### src/rtl/count_seq_if.sv
// Run-control bundle between a requester and the count sequencer.
// Carries the run request, the configuration, and the counter and status outputs.
interface count_seq_if #(
    parameter int WIDTH = 4,
    parameter int RPT_W = 4
);
    logic             start;
    logic             pause;
    logic             abort;
    logic [WIDTH-1:0] cfg_start;
    logic [WIDTH-1:0] cfg_limit;
    logic [WIDTH-1:0] cfg_step;
    logic [RPT_W-1:0] cfg_repeat;
    logic [WIDTH-1:0] q;
    logic             busy;
    logic             done;
    logic             cfg_err;
    logic [RPT_W-1:0] pass_cnt;

    modport master (
        output start, pause, abort, cfg_start, cfg_limit, cfg_step, cfg_repeat,
        input  q, busy, done, cfg_err, pass_cnt
    );

    modport slave (
        input  start, pause, abort, cfg_start, cfg_limit, cfg_step, cfg_repeat,
        output q, busy, done, cfg_err, pass_cnt
    );
endinterface

### src/rtl/count_sequencer.sv
// Sequences a programmable up-counter: sweeps start..limit by step, repeating
// cfg_repeat extra times, with pause/abort control and busy/done/cfg_err status.
module count_sequencer #(
    parameter int WIDTH = 4,
    parameter int RPT_W = 4
) (
    input  logic        clk,
    input  logic        rst_n,
    count_seq_if.slave  bus
);
    typedef enum logic [1:0] {IDLE, RUN, PAUSE} state_t;

    state_t           state, state_n;
    logic [WIDTH-1:0] q_r, q_n;
    logic [RPT_W-1:0] pc_r, pc_n;
    logic             done_r, done_n;
    logic             err_r, err_n;
    logic             sh_load;
    logic [WIDTH-1:0] start_s, limit_s, step_s;
    logic [RPT_W-1:0] rpt_s;
    logic [WIDTH:0]   sum;
    logic             cfg_bad;

    // One extra bit so a limit of all-ones ends the pass instead of wrapping.
    assign sum     = {1'b0, q_r} + {1'b0, step_s};
    assign cfg_bad = (bus.cfg_start > bus.cfg_limit) || (bus.cfg_step == '0);

    always_ff @(posedge clk or negedge rst_n) begin
        if (!rst_n) begin
            state   <= IDLE;
            q_r     <= '0;
            pc_r    <= '0;
            done_r  <= 1'b0;
            err_r   <= 1'b0;
            start_s <= '0;
            limit_s <= '0;
            step_s  <= '0;
            rpt_s   <= '0;
        end else begin
            state  <= state_n;
            q_r    <= q_n;
            pc_r   <= pc_n;
            done_r <= done_n;
            err_r  <= err_n;
            if (sh_load) begin
                start_s <= bus.cfg_start;
                limit_s <= bus.cfg_limit;
                step_s  <= bus.cfg_step;
                rpt_s   <= bus.cfg_repeat;
            end
        end
    end

    always_comb begin
        state_n = state;
        q_n     = q_r;
        pc_n    = pc_r;
        done_n  = 1'b0;
        err_n   = 1'b0;
        sh_load = 1'b0;
        if (bus.abort) begin
            state_n = IDLE;
        end else begin
            case (state)
                IDLE: begin
                    if (bus.start) begin
                        sh_load = 1'b1;
                        if (cfg_bad) begin
                            err_n = 1'b1;
                        end else begin
                            q_n     = bus.cfg_start;
                            pc_n    = '0;
                            state_n = RUN;
                        end
                    end
                end
                RUN: begin
                    if (bus.pause) begin
                        state_n = PAUSE;
                    end else if (sum <= {1'b0, limit_s}) begin
                        q_n = sum[WIDTH-1:0];
                    end else if (pc_r == rpt_s) begin
                        done_n  = 1'b1;
                        state_n = IDLE;
                    end else begin
                        // Next pass starts back-to-back, no idle cycle.
                        pc_n = pc_r + 1'b1;
                        q_n  = start_s;
                    end
                end
                PAUSE: begin
                    if (!bus.pause) state_n = RUN;
                end
                default: state_n = IDLE;
            endcase
        end
    end

    assign bus.q        = q_r;
    assign bus.busy     = (state != IDLE);
    assign bus.done     = done_r;
    assign bus.cfg_err  = err_r;
    assign bus.pass_cnt = pc_r;
endmodule

### src/flat_wrapper.sv
// flat-port wrapper written by rule: the top's interface ports become plain ports
module count_sequencer_flat 
#(
    parameter int WIDTH = 4,
    parameter int RPT_W = 4
)
  (clk, rst_n, bus_start, bus_pause, bus_abort, bus_cfg_start, bus_cfg_limit, bus_cfg_step, bus_cfg_repeat, bus_q, bus_busy, bus_done, bus_cfg_err, bus_pass_cnt);
  count_seq_if #(.WIDTH(WIDTH), .RPT_W(RPT_W)) bus_i ();
  input  logic clk;
  input  logic rst_n;
  input wire logic [$bits(bus_i.start)-1:0] bus_start;
  input wire logic [$bits(bus_i.pause)-1:0] bus_pause;
  input wire logic [$bits(bus_i.abort)-1:0] bus_abort;
  input wire logic [$bits(bus_i.cfg_start)-1:0] bus_cfg_start;
  input wire logic [$bits(bus_i.cfg_limit)-1:0] bus_cfg_limit;
  input wire logic [$bits(bus_i.cfg_step)-1:0] bus_cfg_step;
  input wire logic [$bits(bus_i.cfg_repeat)-1:0] bus_cfg_repeat;
  output wire logic [$bits(bus_i.q)-1:0] bus_q;
  output wire logic [$bits(bus_i.busy)-1:0] bus_busy;
  output wire logic [$bits(bus_i.done)-1:0] bus_done;
  output wire logic [$bits(bus_i.cfg_err)-1:0] bus_cfg_err;
  output wire logic [$bits(bus_i.pass_cnt)-1:0] bus_pass_cnt;
  assign bus_i.start = bus_start;
  assign bus_i.pause = bus_pause;
  assign bus_i.abort = bus_abort;
  assign bus_i.cfg_start = bus_cfg_start;
  assign bus_i.cfg_limit = bus_cfg_limit;
  assign bus_i.cfg_step = bus_cfg_step;
  assign bus_i.cfg_repeat = bus_cfg_repeat;
  assign bus_q = bus_i.q;
  assign bus_busy = bus_i.busy;
  assign bus_done = bus_i.done;
  assign bus_cfg_err = bus_i.cfg_err;
  assign bus_pass_cnt = bus_i.pass_cnt;
  count_sequencer #(.WIDTH(WIDTH), .RPT_W(RPT_W)) u_core (.clk(clk), .rst_n(rst_n), .bus(bus_i));
endmodule
### config.mk
export PLATFORM = asap7
export DESIGN_NAME = count_sequencer_flat
export DESIGN_NICKNAME = d
export VERILOG_FILES = /design/src/rtl/count_seq_if.sv /design/src/rtl/count_sequencer.sv /design/src/flat_wrapper.sv
export SDC_FILE = /design/constraint.sdc
export NUM_CORES = 1
export LEC_CHECK = 0
export ABC_AREA = 0
export BUFFER_PORTS_ARGS = -buffer_cell BUFx2_ASAP7_75t_R
export CORE_ASPECT_RATIO = 0.8
export CORE_MARGIN = 1.2
export CORE_UTILIZATION = 40
export CORNER = TC
export DETAILED_ROUTE_END_ITERATION = 8
export GPL_TIMING_DRIVEN = 0
export SLEW_MARGIN = 20
export SYNTH_ARGS = -nofsm -noshare
export SYNTH_HDL_FRONTEND = slang
export SYNTH_SLANG_ARGS = --single-unit
### constraint.sdc
# times in ps, capacitances in fF
create_clock -name clk -period 490 [get_ports clk]
set_clock_uncertainty 5 [all_clocks]
set_input_delay 73.5 -clock clk [delete_from_list [all_inputs] [get_ports clk]]
set_output_delay 73.5 -clock clk [all_outputs]
set_load 10 [all_outputs]
==> results.yml, run 1 <==
routing:
  first_iter_violations: 18
  drcViolationCount: 0
  m2Wirelength_um: 249
  postRouteAntennaNets: 0
  num_vias: 1891
  drt-wirelength-per-cell_um: 1.75
  wl_m4_um: 34
  top_layer_used: "M5"
  firstDrtPassIters: 3
  wl_m3_um: 237
  drt-total-wl_um: 536
  via_per_inst: 6.18
place:
  dpl-instance-area_um2: 32.0
  port_buffers: 31
  place.gp.congestion: 0.543
  dp_hpwl_um: 429
die:
  ioPinCount: 32
  start_util: 0.422
  dieHeight_um: 9.75
  num_rows: 26
  core-area_um2: 64.1
  die_x_um: 11.6
  dieArea_um2: 113
global_route:
  grt_pass1_vias: 1749
  gr-total-overflow: 0
  track_usage: 0.0598
  grt_first_pass_wirelength_um: 872
  grt_max_degree: 29
synthesis:
  synthDistinctLibCells: 42
  synth_async_sr_flop_share: 1.00
  ys_top_cells_by_area: "DFFASRHQNx1, AO21x1, NOR2x1, INVx1, XNOR2x2"
  synth_area_per_cell_um2: 0.142
  synth_area_um2: 27.0
  yosysWarnings: 1
  synth_ff_type: "DFFASRHQNx1"
  ys_ff_latch: 28
  netlist.area_leader.share: 0.393
  synth.largest_area_cell: "DFFASRHQNx1"
  syn_inst: 191
  ys_seq_area_frac: 0.393
setup_path:
  worst_path_max_delay_cell: "DFFASRHQNx1"
  cp_max_fo: 7
  slowest_delay_ps: 81
  arrival_ps: 493
  path_cells: "OR2x2 -> MAJx2 -> MAJx3 -> FAx1 -> NOR2x1 -> OR4x1 -> NAND3x2 -> OA211x2 -> NOR3x1 -> OAI22x1"
  worstSetupEndpointType: "register"
  worstSetupPathType: "register to register"
  critPathLaunchType: "register"
  required_ps: 521
run_status:
  status: "completed"
power:
  p_comb_frac: 0.610
  pwr-share-seq: 0.297
  ir_drop_mv: 2.30
  switching_share: 0.486
  leakagePower_nw: 20.5
  clkPwrFrac: 0.093
  p_sw_mw: 0.154
  internal_power_mw: 0.162
  cellPowerDensity_nw_per_um2: 9770
layout:
  fill_cells: 380
  fin_area_um2: 32.4
  seqCellArea_um2: 10.6
  final_cell_mix: "BUFx2, DFFASRHQNx1, TIEHIx1"
  layout_commonest_cell: "BUFx2"
  syn2layout_area_growth_pct: 19.7
  fin_nets: 278
  utilization: 0.505
  antenna_cells: 0
  drive_above_1_share: 0.335
  multi_input_area_um2: 14.6
timing:
  tightestPinTransition_ps: 123
  rsz0062_at_grt: "no"
  finalWorstPathRequiredPeriod_ps: 462
  setup_tns_ps: 0
  period_share: 0.942
  maxSlewHeadroom: 0.616
  fmax_ghz: 2.17
  slew_viol_final: 0
  setup_viol: 0
  hold_violations: 0
clocking:
  clkTransAtPathRegs_ps: 54
  clock_latency_ps: 55
  cts_buffers: 3
  cts_resized: 0
  ctsHoldBuffers: 0
  clock_sink_count: 28
  ctsHtreeMaxLevel: 1
  cts-root-buf: "BUFx2"
  cts_tree: "done"
  cts.path.max_buffers: 2
min_path:
  hold_path_class: "input port to async pin"
job:
  cap_violations: 0
[cell usage after synthesis, drive strengths merged, types with 5 or more instances]
library cell  instances
NAND2                 6
AND3                  6
BUF                   7
XNOR2                 7
OA21                  6
NOR2                 18
AND2                  6
AO21                 20
OAI21                 5
OA211                 5
INV                  27
OR4                   7
OR3                   8
DFFASRHQN            28
[registers in the layout, indices dropped and copies added (netlist names)]
register             count
u_core.bus.pass_cnt      4
u_core.bus.q             4
u_core.limit_s           4
u_core.rpt_s             4
u_core.start_s           4
u_core.step_s            4
u_core.state             2
u_core.bus.cfg_err       1
u_core.bus.done          1
[layer usage]
layer | up-vias | track usage
M7 | - | 0
M1 | 744 | -
M3 | 88 | 0.105
M6 | 0 | 0
M2 | 1042 | 0.154
M5 | 0 | 0.0134
M4 | 17 | 0.0204
[per-stage QoR]
step                      hold WS (ps)  instances  power, mW  setup slack [ps]
final                             23.3        306      0.316              28.2
after CTS                         24.6        305      0.314              2.23
after detailed placement          63.6        301      0.285              6.38
after global placement            62.8        301      0.285              8.47
after global routing              21.1        306      0.330              16.3
after floorplan                   47.3        218      0.257              35.4
[power by group through the flow]
stage | registers [mW] | clock network [mW] | logic [mW]
global placement | 0.0960 | 0 | 0.189
global route | 0.0957 | 0.0313 | 0.203
CTS | 0.0941 | 0.0298 | 0.190
finish | 0.0938 | 0.0295 | 0.193
floorplan | 0.0927 | 0 | 0.164
detailed placement | 0.0962 | 0 | 0.189
[layout make-up]
cell class / instances / area share
tap: 52 / 0.0468
clock inverter: 1 / 0.00225
inverter: 27 / 0.0369
multi-input combinational: 128 / 0.450
tie: 28 / 0.0378
sequential: 28 / 0.328
buffer: 7 / 0.0194
timing repair buffer: 32 / 0.0725
clock buffer: 3 / 0.00676
[kinds of logic (layout without fill, tap and decap cells)]
| logic type | Yosys count | count (layout) | share of synthesized area |
|---|---|---|---|
| AO/OA/AOI/OAI | 53 | 53 | 0.234 |
| XOR/XNOR | 10 | 10 | 0.0604 |
| adder cells (fa/ha/maj) | 4 | 4 | 0.0254 |
| buffers and inverters | 34 | 70 | 0.0674 |
| flip-flops | 28 | 28 | 0.393 |
| other | 1 | 28 | 0.00162 |
| AND/OR/NAND/NOR | 61 | 61 | 0.218 |
[worst paths after layout]
check,cells past startpoint,end,slack (ps),startpoint
setup / recovery,10,u_core.bus.q[3],28,u_core.step_s[0]
hold / removal,1,u_core.bus.pass_cnt[1],23,rst_n
setup reg to reg,10,u_core.bus.q[3],28,u_core.step_s[0]
hold reg to reg,1,u_core.bus.pass_cnt[2],61,u_core.bus.pass_cnt[2]
max in group asynchronous,1,u_core.step_s[2],424,rst_n
min in group clk,2,u_core.rpt_s[0],24,bus_cfg_repeat[0]
[worst max-delay path: cells and delay by family (launching register included)]
family / cells / cell delay [ps]
compound gates: 2 / 62
simple gates: 5 / 177
flops: 1 / 81
fa+ha+maj: 3 / 116
[timing repair]
action | CTS | global route
endpoints found under the hold margin | 0 | 0
setup endpoints to repair | 0 | 4
setup buffers | 0 | 1
No activity file was read; power rests on OpenSTA's default activity.
==> inputs of run 2 (changes only) <==
--- a/config.mk
+++ b/config.mk
@@ -9,10 +9,12 @@
 export BUFFER_PORTS_ARGS = -buffer_cell BUFx2_ASAP7_75t_R
 export CORE_ASPECT_RATIO = 0.8
 export CORE_MARGIN = 1.2
-export CORE_UTILIZATION = 40
+export CORE_UTILIZATION = 45
 export CORNER = TC
 export DETAILED_ROUTE_END_ITERATION = 8
 export GPL_TIMING_DRIVEN = 0
+export MAX_ROUTING_LAYER = M5
+export PLACE_DENSITY = 0.67
 export SLEW_MARGIN = 20
 export SYNTH_ARGS = -nofsm -noshare
 export SYNTH_HDL_FRONTEND = slang
==> results.yml, run 2 (synthesis gave the netlist of run 1 again) <==
die:
  die_x_um: 11.1
  dieHeight_um: 9.33
  num_rows: 25
  start_util: 0.466
  ioPinCount: 32
  core-area_um2: 58.0
  dieArea_um2: 103
timing:
  rsz0062_at_grt: "no"
  slew_viol_final: 0
  setup_viol: 0
  setup_tns_ps: 0
  tightestPinTransition_ps: 126
  finalWorstPathRequiredPeriod_ps: 467
  setup_ws_ps: 23.0
  fmax_ghz: 2.14
  period_share: 0.953
  hold_violations: 0
  maxSlewHeadroom: 0.607
  whs_ps: 24.6
clocking:
  cts_buffers: 3
  cts-root-buf: "BUFx2"
  cts.path.max_buffers: 2
  clock_latency_ps: 55
  ctsHtreeMaxLevel: 1
  clock_sink_count: 28
  clkTransAtPathRegs_ps: 52
  cts_tree: "done"
  ctsHoldBuffers: 0
setup_path:
  path_cells: "OR2x2 -> MAJx2 -> MAJx3 -> FAx1 -> NOR2x1 -> OR4x1 -> NAND3x2 -> OA211x2 -> NOR3x1 -> OAI22x1"
  cp_max_fo: 7
  critPathLaunch: "u_core.step_s[0]"
  endpoint: "u_core.bus.q[3]"
  slowest_delay_ps: 82
  required_ps: 521
  reg2reg_to: "u_core.bus.q[3]"
  arrival_ps: 498
  r2r_slack_ps: 23
  r2r_cells: 10
  worstSetupEndpointType: "register"
  worst_path_max_delay_cell: "DFFASRHQNx1"
  critPathLaunchType: "register"
  worstSetupPathType: "register to register"
  r2r_start: "u_core.step_s[0]"
power:
  leakagePower_nw: 20.5
  ir_drop_mv: 2.61
  power_mw: 0.317
  cellPowerDensity_nw_per_um2: 9800
global_route:
  grt_max_degree: 29
  grt_first_pass_wirelength_um: 870
  gr-total-overflow: 0
  grt_pass1_vias: 1756
  track_usage: 0.0863
layout:
  syn2layout_area_growth_pct: 19.5
  drive_above_1_share: 0.335
  layout_commonest_cell: "BUFx2"
  antenna_cells: 0
  final_cell_mix: "BUFx2, DFFASRHQNx1, TIEHIx1"
  fin_nets: 278
  final_cells: 304
place:
  dpl.cell_count: 299
  place.gp.congestion: 0.628
  dp_hpwl_um: 421
  port_buffers: 31
  dp_worst_setup_slack_ps: 5.75
routing:
  num_vias: 1939
  first_iter_violations: 26
  drt-total-wl_um: 539
  postRouteAntennaNets: 0
  firstDrtPassIters: 4
  via_per_inst: 6.38
  drcViolationCount: 0
  drt-wirelength-per-cell_um: 1.77
min_path:
  hold_path_class: "input port to async pin"
job:
  cap_violations: 0
run_status:
  status: "completed"
[run 2: cell counts in the layout (fill, tap and decap cells not counted)]
Identical to the previous run, type by type.
[run 2: per-stage QoR]
stage | utilization | cell area (µm²)
global placement | 0.551 | 31.9
global route | 0.557 | 32.3
CTS | 0.557 | 32.3
floorplan | - | 28.2
detailed placement | 0.551 | 31.9
finish | 0.557 | 32.3
[run 2: where the power goes]
| group | leakage [nW] | internal [mW] | switching [mW] |
|---|---|---|---|
| Clock | 0.281 | 0.00733 | 0.0217 |
| Sequential | 4.66 | 0.0746 | 0.0191 |
| Combinational | 15.5 | 0.0805 | 0.113 |
[run 2: worst min-delay path by stage]
stage	cells past startpoint	slack, ps	end	from
after floorplan	0	47	u_core.bus.cfg_err	rst_n
after global placement	1	63	u_core.bus.pass_cnt[2]	u_core.bus.pass_cnt[2]
after detailed placement	1	63	u_core.bus.pass_cnt[2]	u_core.bus.pass_cnt[2]
after CTS	2	23	u_core.rpt_s[0]	bus_cfg_repeat[0]
after global routing	2	20	u_core.rpt_s[0]	bus_cfg_repeat[0]
final	1	25	u_core.bus.pass_cnt[0]	rst_n
[run 2: critical path, delay by kind of cell (launching register included)]
kind / cells / cell delay, ps
AND/OR/NAND/NOR: 5 / 179
flip-flops: 1 / 82
AO/OA/AOI/OAI: 2 / 62
adder cells (fa/ha/maj): 3 / 119
[run 2: layout make-up]
class	instances	area [µm²]
multi-input combinational	128	14.6
inverter	27	1.20
buffer	7	0.627
timing repair buffer	32	2.35
tie	28	1.22
sequential	28	10.6
clock buffer	3	0.219
tap	50	1.46
fill	343	25.6
clock inverter	1	0.0729
[run 2: metal layers]
layer	wire length [µm]	GRT usage
M5	20	0.0187
M3	244	0.117
M7	0	-
M4	32	0.0163
M2	242	0.172
M6	0	-
[run 2: what timing repair did]
item	4_1_cts	5_1_grt
setup endpoints to repair	1	0
setup buffers	1	0
gates resized for setup	0	0
==> inputs of run 3 (changes only) <==
--- a/config.mk
+++ b/config.mk
@@ -7,7 +7,7 @@
 export LEC_CHECK = 0
 export ABC_AREA = 0
 export BUFFER_PORTS_ARGS = -buffer_cell BUFx2_ASAP7_75t_R
-export CORE_ASPECT_RATIO = 0.8
+export CORE_ASPECT_RATIO = 2
 export CORE_MARGIN = 1.2
 export CORE_UTILIZATION = 45
 export CORNER = TC
@@ -19,3 +19,4 @@
 export SYNTH_ARGS = -nofsm -noshare
 export SYNTH_HDL_FRONTEND = slang
 export SYNTH_SLANG_ARGS = --single-unit
+export TNS_END_PERCENT = 10
==> results.yml, run 3 (synthesis gave the netlist of run 1 again) <==
setup_path:
  slowest_delay_ps: 75
  path_cells: "OR2x2 -> MAJx2 -> MAJx3 -> FAx1 -> BUFx3 -> NOR2x1 -> OR4x1 -> NAND3x2 -> OA211x2 -> NOR3x1 -> OA22x2"
  cp_max_fo: 7
  critPathTopFamily: "simple AND/OR/NAND/NOR gates"
  required_ps: 536
  worst_path_max_delay_cell: "DFFASRHQNx1"
  worstSetupEndpointType: "register"
  arrival_ps: 501
  critPathLaunchType: "register"
  worstSetupPathType: "register to register"
  path_buf_inv: 1
timing:
  tightestPinTransition_ps: 127
  setup_viol: 0
  setup_ws_ps: 35.1
  maxSlewHeadroom: 0.602
  period_share: 0.928
  fmax_ghz: 2.20
  slew_viol_final: 0
  rsz0062_at_grt: "no"
  hold_violations: 0
  setup_tns_ps: 0
  finalWorstPathRequiredPeriod_ps: 455
global_route:
  gr-total-overflow: 0
  grt_pass1_vias: 1957
  grt_first_pass_wirelength_um: 860
  track_usage: 0.0840
  grt_max_degree: 29
power:
  pwr-share-seq: 0.295
  power_mw: 0.318
  leakagePower_nw: 20.5
  internal_power_mw: 0.167
  switching_share: 0.475
  p_comb_frac: 0.610
  ir_drop_mv: 4.59
  p_sw_mw: 0.151
  clkPwrFrac: 0.095
  cellPowerDensity_nw_per_um2: 9570
routing:
  postRouteAntennaNets: 0
  first_iter_violations: 32
  drcViolationCount: 0
  num_vias: 1865
  firstDrtPassIters: 2
  via_per_inst: 5.60
  drt-total-wl_um: 513
  drt-wirelength-per-cell_um: 1.54
place:
  port_buffers: 31
  dp_worst_setup_slack_ps: 11.7
  dpl-instance-area_um2: 32.8
  place.gp.congestion: 0.503
  dp_hpwl_um: 430
die:
  ioPinCount: 32
  core-area_um2: 58.3
  start_util: 0.463
  dieArea_um2: 105
  dieHeight_um: 13.4
  die_x_um: 7.88
  num_rows: 40
clocking:
  clkTransAtPathRegs_ps: 26
  clock_sink_count: 28
  cts_tree: "done"
  clock_latency_ps: 55
  cts.path.max_buffers: 2
  cts_buffers: 3
  cts-root-buf: "BUFx4"
  ctsHtreeMaxLevel: 1
min_path:
  hold_path_class: "input port to async pin"
run_status:
  status: "completed"
layout:
  fin_nets: 278
  antenna_cells: 0
  syn2layout_area_growth_pct: 22.8
  drive_above_1_share: 0.332
  final_cell_mix: "BUFx2, DFFASRHQNx1, TIEHIx1"
  utilization: 0.569
  layout_commonest_cell: "BUFx2"
  fin_area_um2: 33.2
job:
  cap_violations: 0
[run 3: cell types whose count changed in the layout (fill, tap and decap cells not counted), sizes merged]
cell | before | now
INV | 28 | 27
[run 3: area by class of cell]
cell class              count  area (µm²)
fillers                   345        25.1
multi-input cells         128        14.6
flip-flops and latches     28        10.6
repair buffers             32        2.35
well taps                  80        2.33
tie cells                  28        1.22
inverters                  27        1.20
plain buffers               7       0.627
clock buffers               3       0.306
[run 3: routing by layer]
layer / wire length, µm / share of wire / global-route usage / up-vias
M7: 0 / 0 / - / -
M6: 0 / 0 / - / 0
M5: 22 / 0.043 / 0.0259 / 0
M4: 19 / 0.037 / 0.0106 / 21
M3: 283 / 0.55 / 0.147 / 71
M2: 188 / 0.37 / 0.126 / 1029
M1: - / - / - / 744
[run 3: path summary, 6_finish.rpt]
check | from | endpoint | slack, ps | cells after the start
worst max-delay path | u_core.step_s[0] | u_core.bus.q[2] | 35 | 11
worst min-delay path | rst_n | u_core.bus.q[3] | 27 | 1
worst max register to register | u_core.step_s[0] | u_core.bus.q[2] | 35 | 11
worst min register to register | u_core.bus.pass_cnt[2] | u_core.bus.pass_cnt[2] | 62 | 1
max in group asynchronous | rst_n | u_core.state[0] | 421 | 1
min in group clk | bus_cfg_repeat[2] | u_core.rpt_s[2] | 29 | 2
[run 3: what timing repair did]
| item | CTS | global route |
|---|---|---|
| hold buffers | 0 | 0 |
| hold endpoints to repair | 0 | 0 |
| gates resized for setup | 0 | 0 |
| setup buffers | 0 | 1 |
| endpoints found under the setup margin | 0 | 4 |
[run 3: metrics by stage]
step / hold WS, ps / instances
after CTS: 29.0 / 332
after detailed placement: 62.8 / 329
after global routing: 27.8 / 333
final: 27.0 / 333
after global placement: 62.7 / 329
after floorplan: 47.3 / 218
[run 3: power groups by stage]
stage | clock [mW] | sequential [mW] | combinational (mW)
floorplan | 0 | 0.0927 | 0.164
finish | 0.0302 | 0.0936 | 0.194
detailed placement | 0 | 0.0956 | 0.190
global placement | 0 | 0.0951 | 0.189
CTS | 0.0310 | 0.0938 | 0.190
global route | 0.0331 | 0.0951 | 0.202
